`src/rtl/multicycle_ctrl.sv`:
```
// Multi-cycle control sequencer for the RV32 subset datapath: steps FETCH/DECODE/EXEC/MEM/WB,
// handshakes with shared memory and traps on illegal opcodes or memory timeouts.
module multicycle_ctrl #(
   parameter int BOOT_CYCLES = 1,
   parameter int TIMEOUT     = 255
) (
   input  logic       clk,
   input  logic       rst_n,
   input  logic [6:0] opcode,
   input  logic [2:0] funct3,
   input  logic       funct7b5,
   input  logic       mem_ready,
   output logic       ir_we,
   output logic       pc_we,
   output logic       INT,
   output logic       isbranch,
   output logic       isjump,
   output logic       MemRead,
   output logic       MemWrite,
   output logic       RegWrite,
   output logic       ALUSrc,
   output logic       Mem2Reg,
   output logic       link_sel,
   output logic [2:0] alu_op,
   output logic [2:0] state,
   output logic       illegal,
   output logic       mem_timeout
);

   typedef enum logic [2:0] {
      S_BOOT   = 3'd0,
      S_FETCH  = 3'd1,
      S_DECODE = 3'd2,
      S_EXEC   = 3'd3,
      S_MEM    = 3'd4,
      S_WB     = 3'd5,
      S_TRAP   = 3'd6,
      S_UNUSED = 3'd7
   } state_e;

   typedef enum logic [2:0] {
      C_R   = 3'd0,
      C_I   = 3'd1,
      C_LW  = 3'd2,
      C_SW  = 3'd3,
      C_BEQ = 3'd4,
      C_JAL = 3'd5
   } class_e;

   localparam logic [6:0] OP_R   = 7'b0110011;
   localparam logic [6:0] OP_I   = 7'b0010011;
   localparam logic [6:0] OP_LW  = 7'b0000011;
   localparam logic [6:0] OP_SW  = 7'b0100011;
   localparam logic [6:0] OP_BEQ = 7'b1100011;
   localparam logic [6:0] OP_JAL = 7'b1101111;

   localparam logic [2:0] ALU_AND = 3'b000;
   localparam logic [2:0] ALU_OR  = 3'b001;
   localparam logic [2:0] ALU_ADD = 3'b010;
   localparam logic [2:0] ALU_SUB = 3'b110;
   localparam logic [2:0] ALU_SLT = 3'b111;

   localparam int BW = (BOOT_CYCLES > 1) ? $clog2(BOOT_CYCLES) : 1;
   localparam logic [BW-1:0] BOOT_LAST = BW'(BOOT_CYCLES - 1);
   localparam int TW = (TIMEOUT > 0) ? $clog2(TIMEOUT + 1) : 1;
   localparam logic [TW-1:0] TO_LAST = (TIMEOUT > 0) ? TW'(TIMEOUT - 1) : '0;

   // Returns {legal, alu_op} for the shared R/I funct3 decode.
   function automatic logic [3:0] f3_alu(input logic [2:0] f3, input logic sub);
      case (f3)
         3'b000:  f3_alu = {1'b1, (sub ? ALU_SUB : ALU_ADD)};
         3'b111:  f3_alu = {1'b1, ALU_AND};
         3'b110:  f3_alu = {1'b1, ALU_OR};
         3'b010:  f3_alu = {1'b1, ALU_SLT};
         default: f3_alu = {1'b0, ALU_ADD};
      endcase
   endfunction

   state_e          state_q, state_d;
   logic [BW-1:0]   boot_q, boot_d;
   logic [TW-1:0]   cnt_q, cnt_d;
   logic            illegal_q, illegal_d;
   logic            mem_timeout_q, mem_timeout_d;
   class_e          class_q;
   logic [2:0]      alu_q;

   logic            dec_legal;
   class_e          dec_class;
   logic [2:0]      dec_alu;
   logic [3:0]      rr_res;
   logic [3:0]      ri_res;
   logic            tmo_hit;
   logic            src_sel;

   logic ir_we_c, pc_we_c, int_c, isbranch_c, isjump_c, mem_read_c, mem_write_c;
   logic reg_write_c, alu_src_c, mem2reg_c, link_sel_c;
   logic [2:0] alu_op_c;

   always_comb begin
      dec_legal = 1'b0;
      dec_class = C_R;
      dec_alu   = ALU_ADD;
      rr_res    = f3_alu(funct3, funct7b5);
      ri_res    = f3_alu(funct3, 1'b0);
      case (opcode)
         OP_R: begin
            dec_class = C_R;
            dec_legal = rr_res[3];
            dec_alu   = rr_res[2:0];
         end
         OP_I: begin
            dec_class = C_I;
            dec_legal = ri_res[3];
            dec_alu   = ri_res[2:0];
         end
         OP_LW: begin
            dec_class = C_LW;
            dec_legal = (funct3 == 3'b010);
         end
         OP_SW: begin
            dec_class = C_SW;
            dec_legal = (funct3 == 3'b010);
         end
         OP_BEQ: begin
            dec_class = C_BEQ;
            dec_alu   = ALU_SUB;
            dec_legal = (funct3 == 3'b000);
         end
         OP_JAL: begin
            dec_class = C_JAL;
            dec_legal = 1'b1;
         end
         default: ;
      endcase
   end

   // Class and ALU op are captured once in DECODE so EXEC..WB controls stay glitch-free.
   always_ff @(posedge clk) begin
      if (state_q == S_DECODE) begin
         class_q <= dec_class;
         alu_q   <= dec_alu;
      end
   end

   always_ff @(posedge clk or negedge rst_n) begin
      if (!rst_n) begin
         state_q       <= S_BOOT;
         boot_q        <= '0;
         cnt_q         <= '0;
         illegal_q     <= 1'b0;
         mem_timeout_q <= 1'b0;
      end else begin
         state_q       <= state_d;
         boot_q        <= boot_d;
         cnt_q         <= cnt_d;
         illegal_q     <= illegal_d;
         mem_timeout_q <= mem_timeout_d;
      end
   end

   assign tmo_hit = (TIMEOUT != 0) && (cnt_q == TO_LAST);
   assign src_sel = (class_q == C_I) || (class_q == C_LW) || (class_q == C_SW);

   always_comb begin
      state_d       = state_q;
      boot_d        = '0;
      cnt_d         = '0;
      illegal_d     = illegal_q;
      mem_timeout_d = mem_timeout_q;
      ir_we_c       = 1'b0;
      pc_we_c       = 1'b0;
      int_c         = 1'b0;
      isbranch_c    = 1'b0;
      isjump_c      = 1'b0;
      mem_read_c    = 1'b0;
      mem_write_c   = 1'b0;
      reg_write_c   = 1'b0;
      alu_src_c     = 1'b0;
      mem2reg_c     = 1'b0;
      link_sel_c    = 1'b0;
      alu_op_c      = 3'b000;
      if ((state_q == S_EXEC) || (state_q == S_MEM) || (state_q == S_WB)) begin
         alu_op_c  = alu_q;
         alu_src_c = src_sel;
      end
      case (state_q)
         S_BOOT: begin
            int_c   = 1'b1;
            pc_we_c = 1'b1;
            if (boot_q == BOOT_LAST) begin
               state_d = S_FETCH;
            end else begin
               boot_d = boot_q + BW'(1);
            end
         end
         S_FETCH: begin
            mem_read_c = 1'b1;
            if (mem_ready) begin
               ir_we_c = 1'b1;
               state_d = S_DECODE;
            end else if (tmo_hit) begin
               state_d       = S_TRAP;
               mem_timeout_d = 1'b1;
            end else begin
               cnt_d = cnt_q + TW'(1);
            end
         end
         S_DECODE: begin
            if (dec_legal) begin
               state_d = S_EXEC;
            end else begin
               state_d   = S_TRAP;
               illegal_d = 1'b1;
            end
         end
         S_EXEC: begin
            case (class_q)
               C_R, C_I, C_JAL: state_d = S_WB;
               C_LW, C_SW:      state_d = S_MEM;
               C_BEQ: begin
                  isbranch_c = 1'b1;
                  pc_we_c    = 1'b1;
                  state_d    = S_FETCH;
               end
               default:         state_d = S_FETCH;
            endcase
         end
         S_MEM: begin
            mem_read_c  = (class_q == C_LW);
            mem_write_c = (class_q != C_LW);
            if (mem_ready) begin
               if (class_q == C_LW) begin
                  state_d = S_WB;
               end else begin
                  pc_we_c = 1'b1;
                  state_d = S_FETCH;
               end
            end else if (tmo_hit) begin
               state_d       = S_TRAP;
               mem_timeout_d = 1'b1;
            end else begin
               cnt_d = cnt_q + TW'(1);
            end
         end
         S_WB: begin
            reg_write_c = 1'b1;
            pc_we_c     = 1'b1;
            mem2reg_c   = (class_q == C_LW);
            link_sel_c  = (class_q == C_JAL);
            isjump_c    = (class_q == C_JAL);
            state_d     = S_FETCH;
         end
         S_TRAP: begin
            int_c   = 1'b1;
            pc_we_c = 1'b1;
            state_d = S_FETCH;
         end
         default: state_d = S_FETCH;
      endcase
   end

   // Reset forces every strobe low at once, abandoning any memory access in flight.
   assign ir_we       = rst_n & ir_we_c;
   assign pc_we       = rst_n & pc_we_c;
   assign INT         = rst_n & int_c;
   assign isbranch    = rst_n & isbranch_c;
   assign isjump      = rst_n & isjump_c;
   assign MemRead     = rst_n & mem_read_c;
   assign MemWrite    = rst_n & mem_write_c;
   assign RegWrite    = rst_n & reg_write_c;
   assign ALUSrc      = rst_n & alu_src_c;
   assign Mem2Reg     = rst_n & mem2reg_c;
   assign link_sel    = rst_n & link_sel_c;
   assign alu_op      = rst_n ? alu_op_c : 3'b000;
   assign state       = state_q;
   assign illegal     = illegal_q;
   assign mem_timeout = mem_timeout_q;

endmodule

```
`config.mk`:
```
export PLATFORM = ihp-sg13g2
export DESIGN_NAME = multicycle_ctrl
export DESIGN_NICKNAME = d
export VERILOG_FILES = /design/src/rtl/multicycle_ctrl.sv
export SDC_FILE = /design/constraint.sdc
export NUM_CORES = 1
export LEC_CHECK = 0
export BUFFER_PORTS_ARGS = -buffer_cell sg13g2_buf_4
export CAP_MARGIN = 0
export CORE_MARGIN = 22
export CORE_UTILIZATION = 43
export CTS_CLUSTER_DIAMETER = 150
export CTS_CLUSTER_SIZE = 7
export DETAILED_ROUTE_END_ITERATION = 10
export PLACE_DENSITY = 0.74
export SLEW_MARGIN = 20
export SYNTH_ARGS = -nofsm -noshare
export SYNTH_HDL_FRONTEND = slang
export SYNTH_SLANG_ARGS = --single-unit
```
`constraint.sdc`:
```
create_clock -name clk -period 0.98 [get_ports clk]
set_input_delay 0.196 -clock clk [delete_from_list [all_inputs] [get_ports clk]]
set_output_delay 0.196 -clock clk [all_outputs]
set_load 0.02 [all_outputs]
```
==> reports/qor.yml, run 1 <==
wire_per_inst_um: 24.9
dpl.hpwl_mm: 4.00
ctsHtreeMaxLevel: 2
routed_wl_mm: 5.98
hold_start: "funct3[0]"
power_leakage_nw: 118
ant_nets: 0
syn-instance-count: 147
nNetsFinal: 253
drc: 0
ys_top_cells_by_area: "dfrbpq_1, nor2_1, o21ai_1"
arrival_ps: 1050
rows: 18
clockBufferDepth: 2
yosysWarningCount: 1
hold_path_class: "in2reg"
synthDistinctLibCells: 29
clock_latency_ps: 190
max-cap-violations: 0
post-route-period-util: 1.27
clockPowerShare: 0.119
cts.sinks: 19
diodes: 0
p_seq_frac: 0.396
swShare: 0.316
antenna_found_initial: 0
combPwrFrac: 0.485
status: "finished with violations"
hold_depth: 3
vias: 1413
cp_num_buf_inv: 3
crit_chain: "buf_2, nor2b_2, a21oi_2, buf_1, nor4_2, buf_4"
crit_type: "reg2out"
dieArea_sq_mm: 0.0133
n_tap_cell: 0
cts_hold_buffers: 0
ioPinCount: 33
holdWs_ps: 222
initial_core_util: 0.455
first_pass_iters: 4
worstReg2RegStart: "state[2]$_DFF_PN0_"
synth_seq_cells: 19
cp_slowest_stage_delay_ps: 220
slew-limit-headroom: 0.908
utilization: 0.717
synth_top_area_cell: "dfrbpq_1"
finalHoldViolCount: 0
drv_slew: 0
grt_pass1_wl_mm: 8.02
wl_metal4_um: 407
grt_usage: 0.0536
die_w_um: 115
end_kind: "primary output"
vias_per_cell: 5.89
reg2regPathDepth: 7
cts_buffers: 5
final_cell_mix: "buf_1, buf_4, dfrbpq_1, buf_8, o21ai_1"
cp-start-kind: "flop"
rsz0062_at_grt: "true"
finClkSkew_ps: 3.47
min_to: "alu_q[0]$_SDFFCE_PN0P_"
worst_slack_ps: -261
required_ps: 780
grt_start_max_net_pins: 9
die_h_um: 115
synth_area_sq_mm: 0.00220
drive_above_1_share: 0.396
fmax_mhz: 806
p_per_area_mw_per_mm2: 961
drt-initial-drc-count: 74
power_switching_mw: 1.05
avgSynthCellArea_sq_um: 14.9
coreArea_sq_mm: 0.00483
clk_pin_slew_ps: 40
min_period_ps: 1240
setup_violations: 25
peakVddDrop_v: 0.00734
cp_max_fo: 5
metal2Wirelength_mm: 3.42
cp_slowest_cell: "dfrbpq_2"
mostFrequentLayoutCell: "buf_1"
syn_to_final_growth_pct: 57.8
crit_family: "buffers and inverters"
p_int_mw: 2.28
io_buffers: 32
worstReg2RegEnd: "state[2]$_DFF_PN0_"
grt_pass1_vias: 1281
drv_fanout: 0
root_buffer: "buf_4"
worst_pin_slew_ps: 231
seq_area_frac_synth: 0.424
worst-r2r-setup-slack_ps: -40
place_congestion: 0.522
violations: "negative setup slack"
grt.overflow.total: 0
metal3_length_mm: 2.11
yosys.area.top_type_share: 0.424
cts_tree: "done"
==> cell usage after synthesis, drive strengths merged <==
cell type / instances
a21oi: 9
o21ai: 12
or4: 1
a21o: 4
or2: 2
or3: 1
nand4: 4
xnor2: 3
nor2: 21
nand2b: 7
nand3: 7
and2: 6
nor2b: 4
dfrbpq: 19
and3: 3
nand2: 9
nor3: 7
mux2: 2
xor2: 5
tiehi: 1
nor4: 5
inv: 5
a22oi: 2
nand3b: 3
buf: 5
==> cell families after synthesis <==
family                 Yosys count  synth area share
multiplexers                     2            0.0165
AND/OR/NAND/NOR                 80             0.343
other                            1           0.00330
XOR/XNOR                         8            0.0529
AO/OA/AOI/OAI                   27             0.122
flip-flops                      19             0.424
buffers and inverters           10            0.0388
==> layout make-up <==
class	count	area, sq um
tie	6	43.5
clock inverter	1	5.44
timing repair buffer	85	1060
fill	215	1370
inverter	5	36.3
clock buffer	7	87.1
sequential	19	938
multi-input combinational	117	1290
==> flip-flops by register name, indices dropped and copies added (netlist names) <==
signal and cells:
illegal 1, state 3, mem_timeout 1, class_q 3, cnt_q 8, alu_q 3
==> power groups by stage <==
| stage | clock network, mW | registers [mW] | logic [mW] |
|---|---|---|---|
| floorplan | 0 | 1.32 | 0.606 |
| global placement | 0 | 1.31 | 1.01 |
| detailed placement | 0 | 1.32 | 1.03 |
| CTS | 0.401 | 1.31 | 1.27 |
| global route | 0.431 | 1.33 | 1.72 |
| finish | 0.395 | 1.32 | 1.62 |
==> worst max path at each step <==
stage / start / end / slack, ps / depth (start not counted)
2_1_floorplan: state[0]$_DFF_PN0_ / alu_op[0] / 5 / 5
3_3_place_gp: class_q[1]$_SDFFCE_PN0P_ / MemRead / 10 / 6
3_5_place_dp: class_q[1]$_SDFFCE_PN0P_ / MemRead / 4 / 6
4_1_cts: class_q[2]$_SDFFCE_PN0P_ / pc_we / -180 / 6
5_1_grt: class_q[2]$_SDFFCE_PN0P_ / pc_we / -300 / 6
6_report: state[2]$_DFF_PN0_ / ALUSrc / -260 / 6
==> per-stage QoR <==
stage / setup TNS [ps] / total power [mW] / cell area, sq um / std cells / worst slack (ps)
2_1_floorplan: 0 / 1.93 / 2310 / 152 / 5.35
3_3_place_gp: 0 / 2.32 / 2940 / 210 / 10.1
3_5_place_dp: 0 / 2.35 / 2940 / 210 / 4.14
4_1_cts: -1970 / 2.98 / 3260 / 230 / -181
5_1_grt: -4210 / 3.47 / 3470 / 240 / -304
6_report: -2670 / 3.33 / 3470 / 240 / -261
==> worst min-delay path, cell delays in order <==
cell and delay (ps):
buf_4 70, nor3_1 40, a21o_1 70
==> timing repair <==
action                     4_1_cts  5_1_grt
setup endpoints to repair       13       34
pin swaps                       11       12
setup buffers                   13       10
gates resized for setup         22       28
==> metal layers <==
| layer | up-vias | share of wire | GRT usage |
|---|---|---|---|
| Metal1 | 703 | - | - |
| Metal3 | 59 | 0.35 | 0.0692 |
| Metal4 | 4 | 0.068 | 0.00210 |
| Metal2 | 647 | 0.57 | 0.155 |
| Metal5 | - | 0.0057 | 0 |
Note: power is estimated with default switching activity, not from simulation.
==> run 2: changes to the inputs <==
- ABC_AREA: default -> 1
- PLACE_DENSITY: 0.74 -> 0.73
==> run 2 against run 1 <==
  * The run still ends with negative setup slack unresolved
  * Worst hold slack lost 10 ps
  * Utilization shrank 0.41 points
  * Sequential power grew 4%
  * Die area grew 0.25%
  * Combinational power grew 4%
  * Non-clock buffer count shrank 1
  * Clock-buffer cell count is the same
  * Cell count grew 13%
  * Critical endpoint is now pc_we
  * Largest power group unchanged
==> reports/qor.yml, run 2 <==
fillCellCount: 241
grt_start_max_net_pins: 9
grt_usage: 0.0576
grt_pass1_wl_mm: 8.71
drv_slew: 0
status: "finished with violations"
crit_type: "reg2out"
worst_pin_slew_ps: 183
cp_slowest_stage_delay_ps: 210
seq_area_frac_synth: 0.422
synth_area_sq_mm: 0.00221
root_buffer: "buf_4"
ctsHtreeMaxLevel: 2
ant_nets: 0
largest_register_ffs: 8
cp-start-kind: "flop"
total_power_mw: 3.44
rows: 18
avgSynthCellArea_sq_um: 12.5
peakVddDrop_v: 0.00618
ioPinCount: 33
drc: 0
yosys.area.top_type_share: 0.422
cts.sinks: 19
end_kind: "primary output"
yosysWarningCount: 1
crit_chain: "buf_2, nand2_2, nand3_1, o21ai_1, nor2_2, a21oi_2, buf_4"
setup_violations: 23
hold_path_class: "in2reg"
post-route-period-util: 1.28
stdcell_count: 272
io_buffers: 32
arrival_ps: 1060
diodes: 0
n_tap_cell: 0
min_period_ps: 1250
regMostFlops: "cnt_q"
cts_buffers: 5
antenna_found_initial: 0
grt_pass1_vias: 1399
drv_fanout: 0
clk_pin_slew_ps: 40
regArea_sq_um: 936
nNetsFinal: 285
drt-initial-drc-count: 77
worst_slack_ps: -274
vias_per_cell: 5.51
wl_metal4_um: 260
fmax_mhz: 797
multi_input_area_sq_mm: 0.00123
finalHoldViolCount: 0
clockBufferDepth: 2
cp_num_buf_inv: 2
dieArea_sq_mm: 0.0134
cts_tree: "done"
final_cell_mix: "buf_1, nand2_1, buf_4"
synth_seq_cells: 19
synthDistinctLibCells: 23
mostFrequentLayoutCell: "buf_1"
slew-limit-headroom: 0.927
coreArea_sq_mm: 0.00487
violations: "negative setup slack"
place_congestion: 0.539
synth_top_area_cell: "dfrbpq_1"
finClkSkew_ps: 3.88
vias: 1500
max-cap-violations: 0
p_per_area_mw_per_mm2: 990
rsz0062_at_grt: "true"
first_pass_iters: 4
dpl.cell_count: 234
routed_wl_mm: 5.70
initial_core_util: 0.453
wire_per_inst_um: 21.0
clock_latency_ps: 180
syn_to_final_growth_pct: 57.3
yosysMostFrequentCell: "nand2_1"
die_w_um: 116
power_leakage_nw: 113
metal2Wirelength_mm: 3.09
die_h_um: 116
dpl.hpwl_mm: 4.12
synth_common_cells: "nand2_1, nor2_1, inv_1"
ys_top_cells_by_area: "dfrbpq_1, nand2_1, nor2_1"
cp_max_fo: 4
crit_family: "simple AND/OR/NAND/NOR gates"
metal3_length_mm: 2.35
grt.overflow.total: 0
drive_above_1_share: 0.324
syn-instance-count: 177
cp_slowest_cell: "dfrbpq_2"
synth_top_flop_cell: "dfrbpq_1"
required_ps: 780
[run 2: cell types whose count changed after synthesis, moves of 3 or more]
cell     delta
nand4_1     -4
and2_1      -3
xor2_1      -4
nand2_1    +27
nor2_1     +12
xnor2_1     -3
o21ai_1     -7
and3_1      -3
nand3_1     +3
nand2_2     +5
a21oi_1     +4
inv_1      +19
[run 2: routing by layer]
layer	GRT usage	up-vias	part of all wire
Metal5	0	-	0
Metal4	0.00385	0	0.046
Metal2	0.152	683	0.54
Metal1	-	759	-
Metal3	0.0841	58	0.41
[run 2: cells by family (layout without fill, tap and decap cells)]
| kind of cell | count (synthesis) | count (layout) | share of synthesized area |
|---|---|---|---|
| AND/OR/NAND/NOR | 109 | 109 | 0.408 |
| other | 1 | 6 | 0.00329 |
| XOR/XNOR | 1 | 1 | 0.00658 |
| AO/OA/AOI/OAI | 19 | 19 | 0.0814 |
| buffers and inverters | 28 | 118 | 0.0789 |
| flip-flops | 19 | 19 | 0.422 |
[run 2: repair_timing]
action	CTS	global route
resized for setup	23	18
cloned	0	0
hold buffers	0	0
pin swaps	6	16
endpoints found under the setup margin	16	31
setup buffers	14	22
[run 2: layout make-up]
cell class / instances / area share
clock buffers: 7 / 0.0251
clock inverters: 1 / 0.00157
inverters: 26 / 0.0465
multi-input cells: 129 / 0.353
flip-flops and latches: 19 / 0.270
tie cells: 6 / 0.0125
repair buffers: 84 / 0.291
[run 2: where the power goes]
group	internal [mW]	total (mW)	switching, mW
clock	0.213	0.386	0.173
sequential	1.27	1.37	0.0970
combinational	0.814	1.68	0.864
[run 2: per-stage QoR]
stage / util / worst slack (ps) / hold slack [ps] / cell area (sq um) / setup TNS, ps
final: 0.713 / -274 / 212 / 3470 / -3450
after detailed placement: 0.599 / -73.2 / 280 / 2920 / -186
after CTS: 0.668 / -220 / 200 / 3250 / -2550
after floorplan: - / -85.0 / 269 / 2280 / -86.0
after global placement: 0.599 / 2.51 / 280 / 2920 / 0
after global routing: 0.713 / -332 / 219 / 3470 / -4800
[run 2: tightest hold or removal path, cell delays in order]
cell and delay (ps):
buf_4 60, nand3_1 50, a21oi_1 60
[run 2: final timing paths]
path | start | end | slack [ps] | cells past startpoint
min | opcode[5] | class_q[0]$_SDFFCE_PN0P_ | 210 | 3
min in group asynchronous | rst_n | cnt_q[3]$_DFF_PN0_ | 400 | 2
min reg2reg | mem_timeout$_DFFE_PN0P_ | mem_timeout$_DFFE_PN0P_ | 290 | 1
max in group asynchronous | rst_n | illegal$_DFFE_PN0P_ | 370 | 3
max reg2reg | state[0]$_DFF_PN0_ | cnt_q[2]$_DFF_PN0_ | -90 | 9
max | state[1]$_DFF_PN0_ | pc_we | -270 | 7
==> run 3: changes to the inputs <==
- clock period: 0.98 -> 1.3 ns (I/O delays scaled with it)
==> run 3 against run 2 <==
  * Non-clock buffer count is 39 lower
  * Register-to-register slack better by 350 ps
  * Critical endpoint unchanged
  * Via count is 16% lower
  * Global-route usage is 0.84 points lower
  * Wire length shrank 20%
  * The flow now finishes without violations
  * Die area is the same
  * Sequential power decreased by 23%
  * Worst setup slack better by 280 ps
  * Sequential share of layout area grew 5.0 points
  * Combinational power fell by 50%
==> reports/qor.yml, run 3 (same netlist as run 2, synthesis figures left out) <==
utilization: 0.604
multi_input_area_sq_mm: 0.00114
max-cap-violations: 0
place_congestion: 0.544
n_tap_cell: 0
routed_wl_mm: 4.57
ant_nets: 0
grt_pass1_wl_mm: 7.60
drive_above_1_share: 0.277
worst-r2r-setup-slack_ps: 260
worst_slack_ps: 7.36
worstReg2RegStart: "state[1]$_DFF_PN0_"
grt_start_max_net_pins: 9
reg2regPathDepth: 6
status: "completed"
cts.sinks: 19
largest_register_ffs: 8
diodes: 0
arrival_ps: 1030
peakVddDrop_v: 0.00507
rsz0062_at_grt: "true"
dieArea_sq_mm: 0.0134
grt_pass1_vias: 1272
required_ps: 1040
clockBufferDepth: 2
dpl.hpwl_mm: 3.80
min_to: "class_q[0]$_SDFFCE_PN0P_"
power_leakage_nw: 138
cp_max_fo: 4
die_w_um: 116
finClkSkew_ps: 3.64
fillCellCount: 267
drv_slew: 0
root_buffer: "buf_4"
cp-start-kind: "flop"
final_cell_mix: "buf_4, nand2_1, nor2_1"
clk_pin_slew_ps: 40
cts_tree: "done"
crit_type: "reg2out"
min_period_ps: 1290
ctsHtreeMaxLevel: 2
io_buffers: 32
coreArea_sq_mm: 0.00487
grt.overflow.total: 0
vias: 1258
fmax_mhz: 774
finalHoldViolCount: 0
dpl.cell_count: 219
pre_cts_slack_ps: 91.3
wire_per_inst_um: 19.8
regMostFlops: "cnt_q"
cts_buffers: 5
setup_violations: 0
first_pass_iters: 4
rows: 18
slew-limit-headroom: 0.917
drc: 0
p_per_area_mw_per_mm2: 735
antenna_found_initial: 0
hold_depth: 3
initial_core_util: 0.453
syn_to_final_growth_pct: 33.1
end_kind: "primary output"
fin_area_sq_mm: 0.00294
hold_start: "opcode[5]"
vias_per_cell: 5.45
nNetsFinal: 246
drt-initial-drc-count: 82
dpl-instance-area_sq_mm: 0.00274
grt_usage: 0.0491
cts_hold_buffers: 0
post-route-period-util: 0.994
worst_pin_slew_ps: 208
die_h_um: 116
ioPinCount: 33
hold_path_class: "in2reg"
worstReg2RegEnd: "cnt_q[5]$_DFF_PN0_"
mostFrequentLayoutCell: "buf_4"
clock_latency_ps: 180
stdcell_count: 231
total_power_mw: 2.16
drv_fanout: 0
regArea_sq_um: 938
[run 3: cell types whose count changed in the layout (fill, tap and decap cells not counted), sizes merged]
cell  change
buf      -41
[run 3: worst max-delay path by stage]
stage	startpoint	to	slack [ps]	depth (start not counted)
finish	state[2]$_DFF_PN0_	pc_we	7	7
global route	state[2]$_DFF_PN0_	pc_we	-60	7
CTS	state[0]$_DFF_PN0_	isjump	8	5
detailed placement	state[2]$_DFF_PN0_	pc_we	90	6
global placement	state[2]$_DFF_PN0_	pc_we	170	6
floorplan	state[0]$_DFF_PN0_	link_sel	40	4
[run 3: routing by layer]
layer / wire length (um) / global-route usage / vias to the layer above
Metal3: 2130 / 0.0776 / 28
Metal5: 0 / 0 / -
Metal2: 2320 / 0.125 / 554
Metal4: 127 / 0 / 0
Metal1: - / - / 676
[run 3: final cells by class]
type                       count  share of cell area
sequential                    19               0.319
multi-input combinational    129               0.387
timing repair buffer          45               0.200
clock buffer                   5              0.0247
clock inverter                 1             0.00185
inverter                      26              0.0531
tie                            6              0.0148
[run 3: metrics by stage]
stage	hold slack (ps)	setup TNS [ps]
6_report	270	0
4_1_cts	263	0
3_5_place_dp	282	0
3_3_place_gp	279	0
2_1_floorplan	269	0
5_1_grt	287	-99.4
[run 3: where the power goes]
group          total (mW)  switching [mW]  internal [mW]
registers            1.05          0.0848          0.964
logic               0.843           0.473          0.370
clock network       0.265           0.122          0.143
[run 3: what timing repair did]
item                                    in CTS  in global routing
setup buffers                                1                  5
resized for setup                            5                 12
gates cloned                                 0                  0
pin swaps                                    0                  6
endpoints found under the setup margin       9                 10
[run 3: critical path, stage by stage (launching register included)]
cell	delay, ps
dfrbpq_2	210
inv_2	40
nand3_1	70
buf_4	100
nor4_2	180
nor2_2	80
a21oi_2	90
buf_8	90
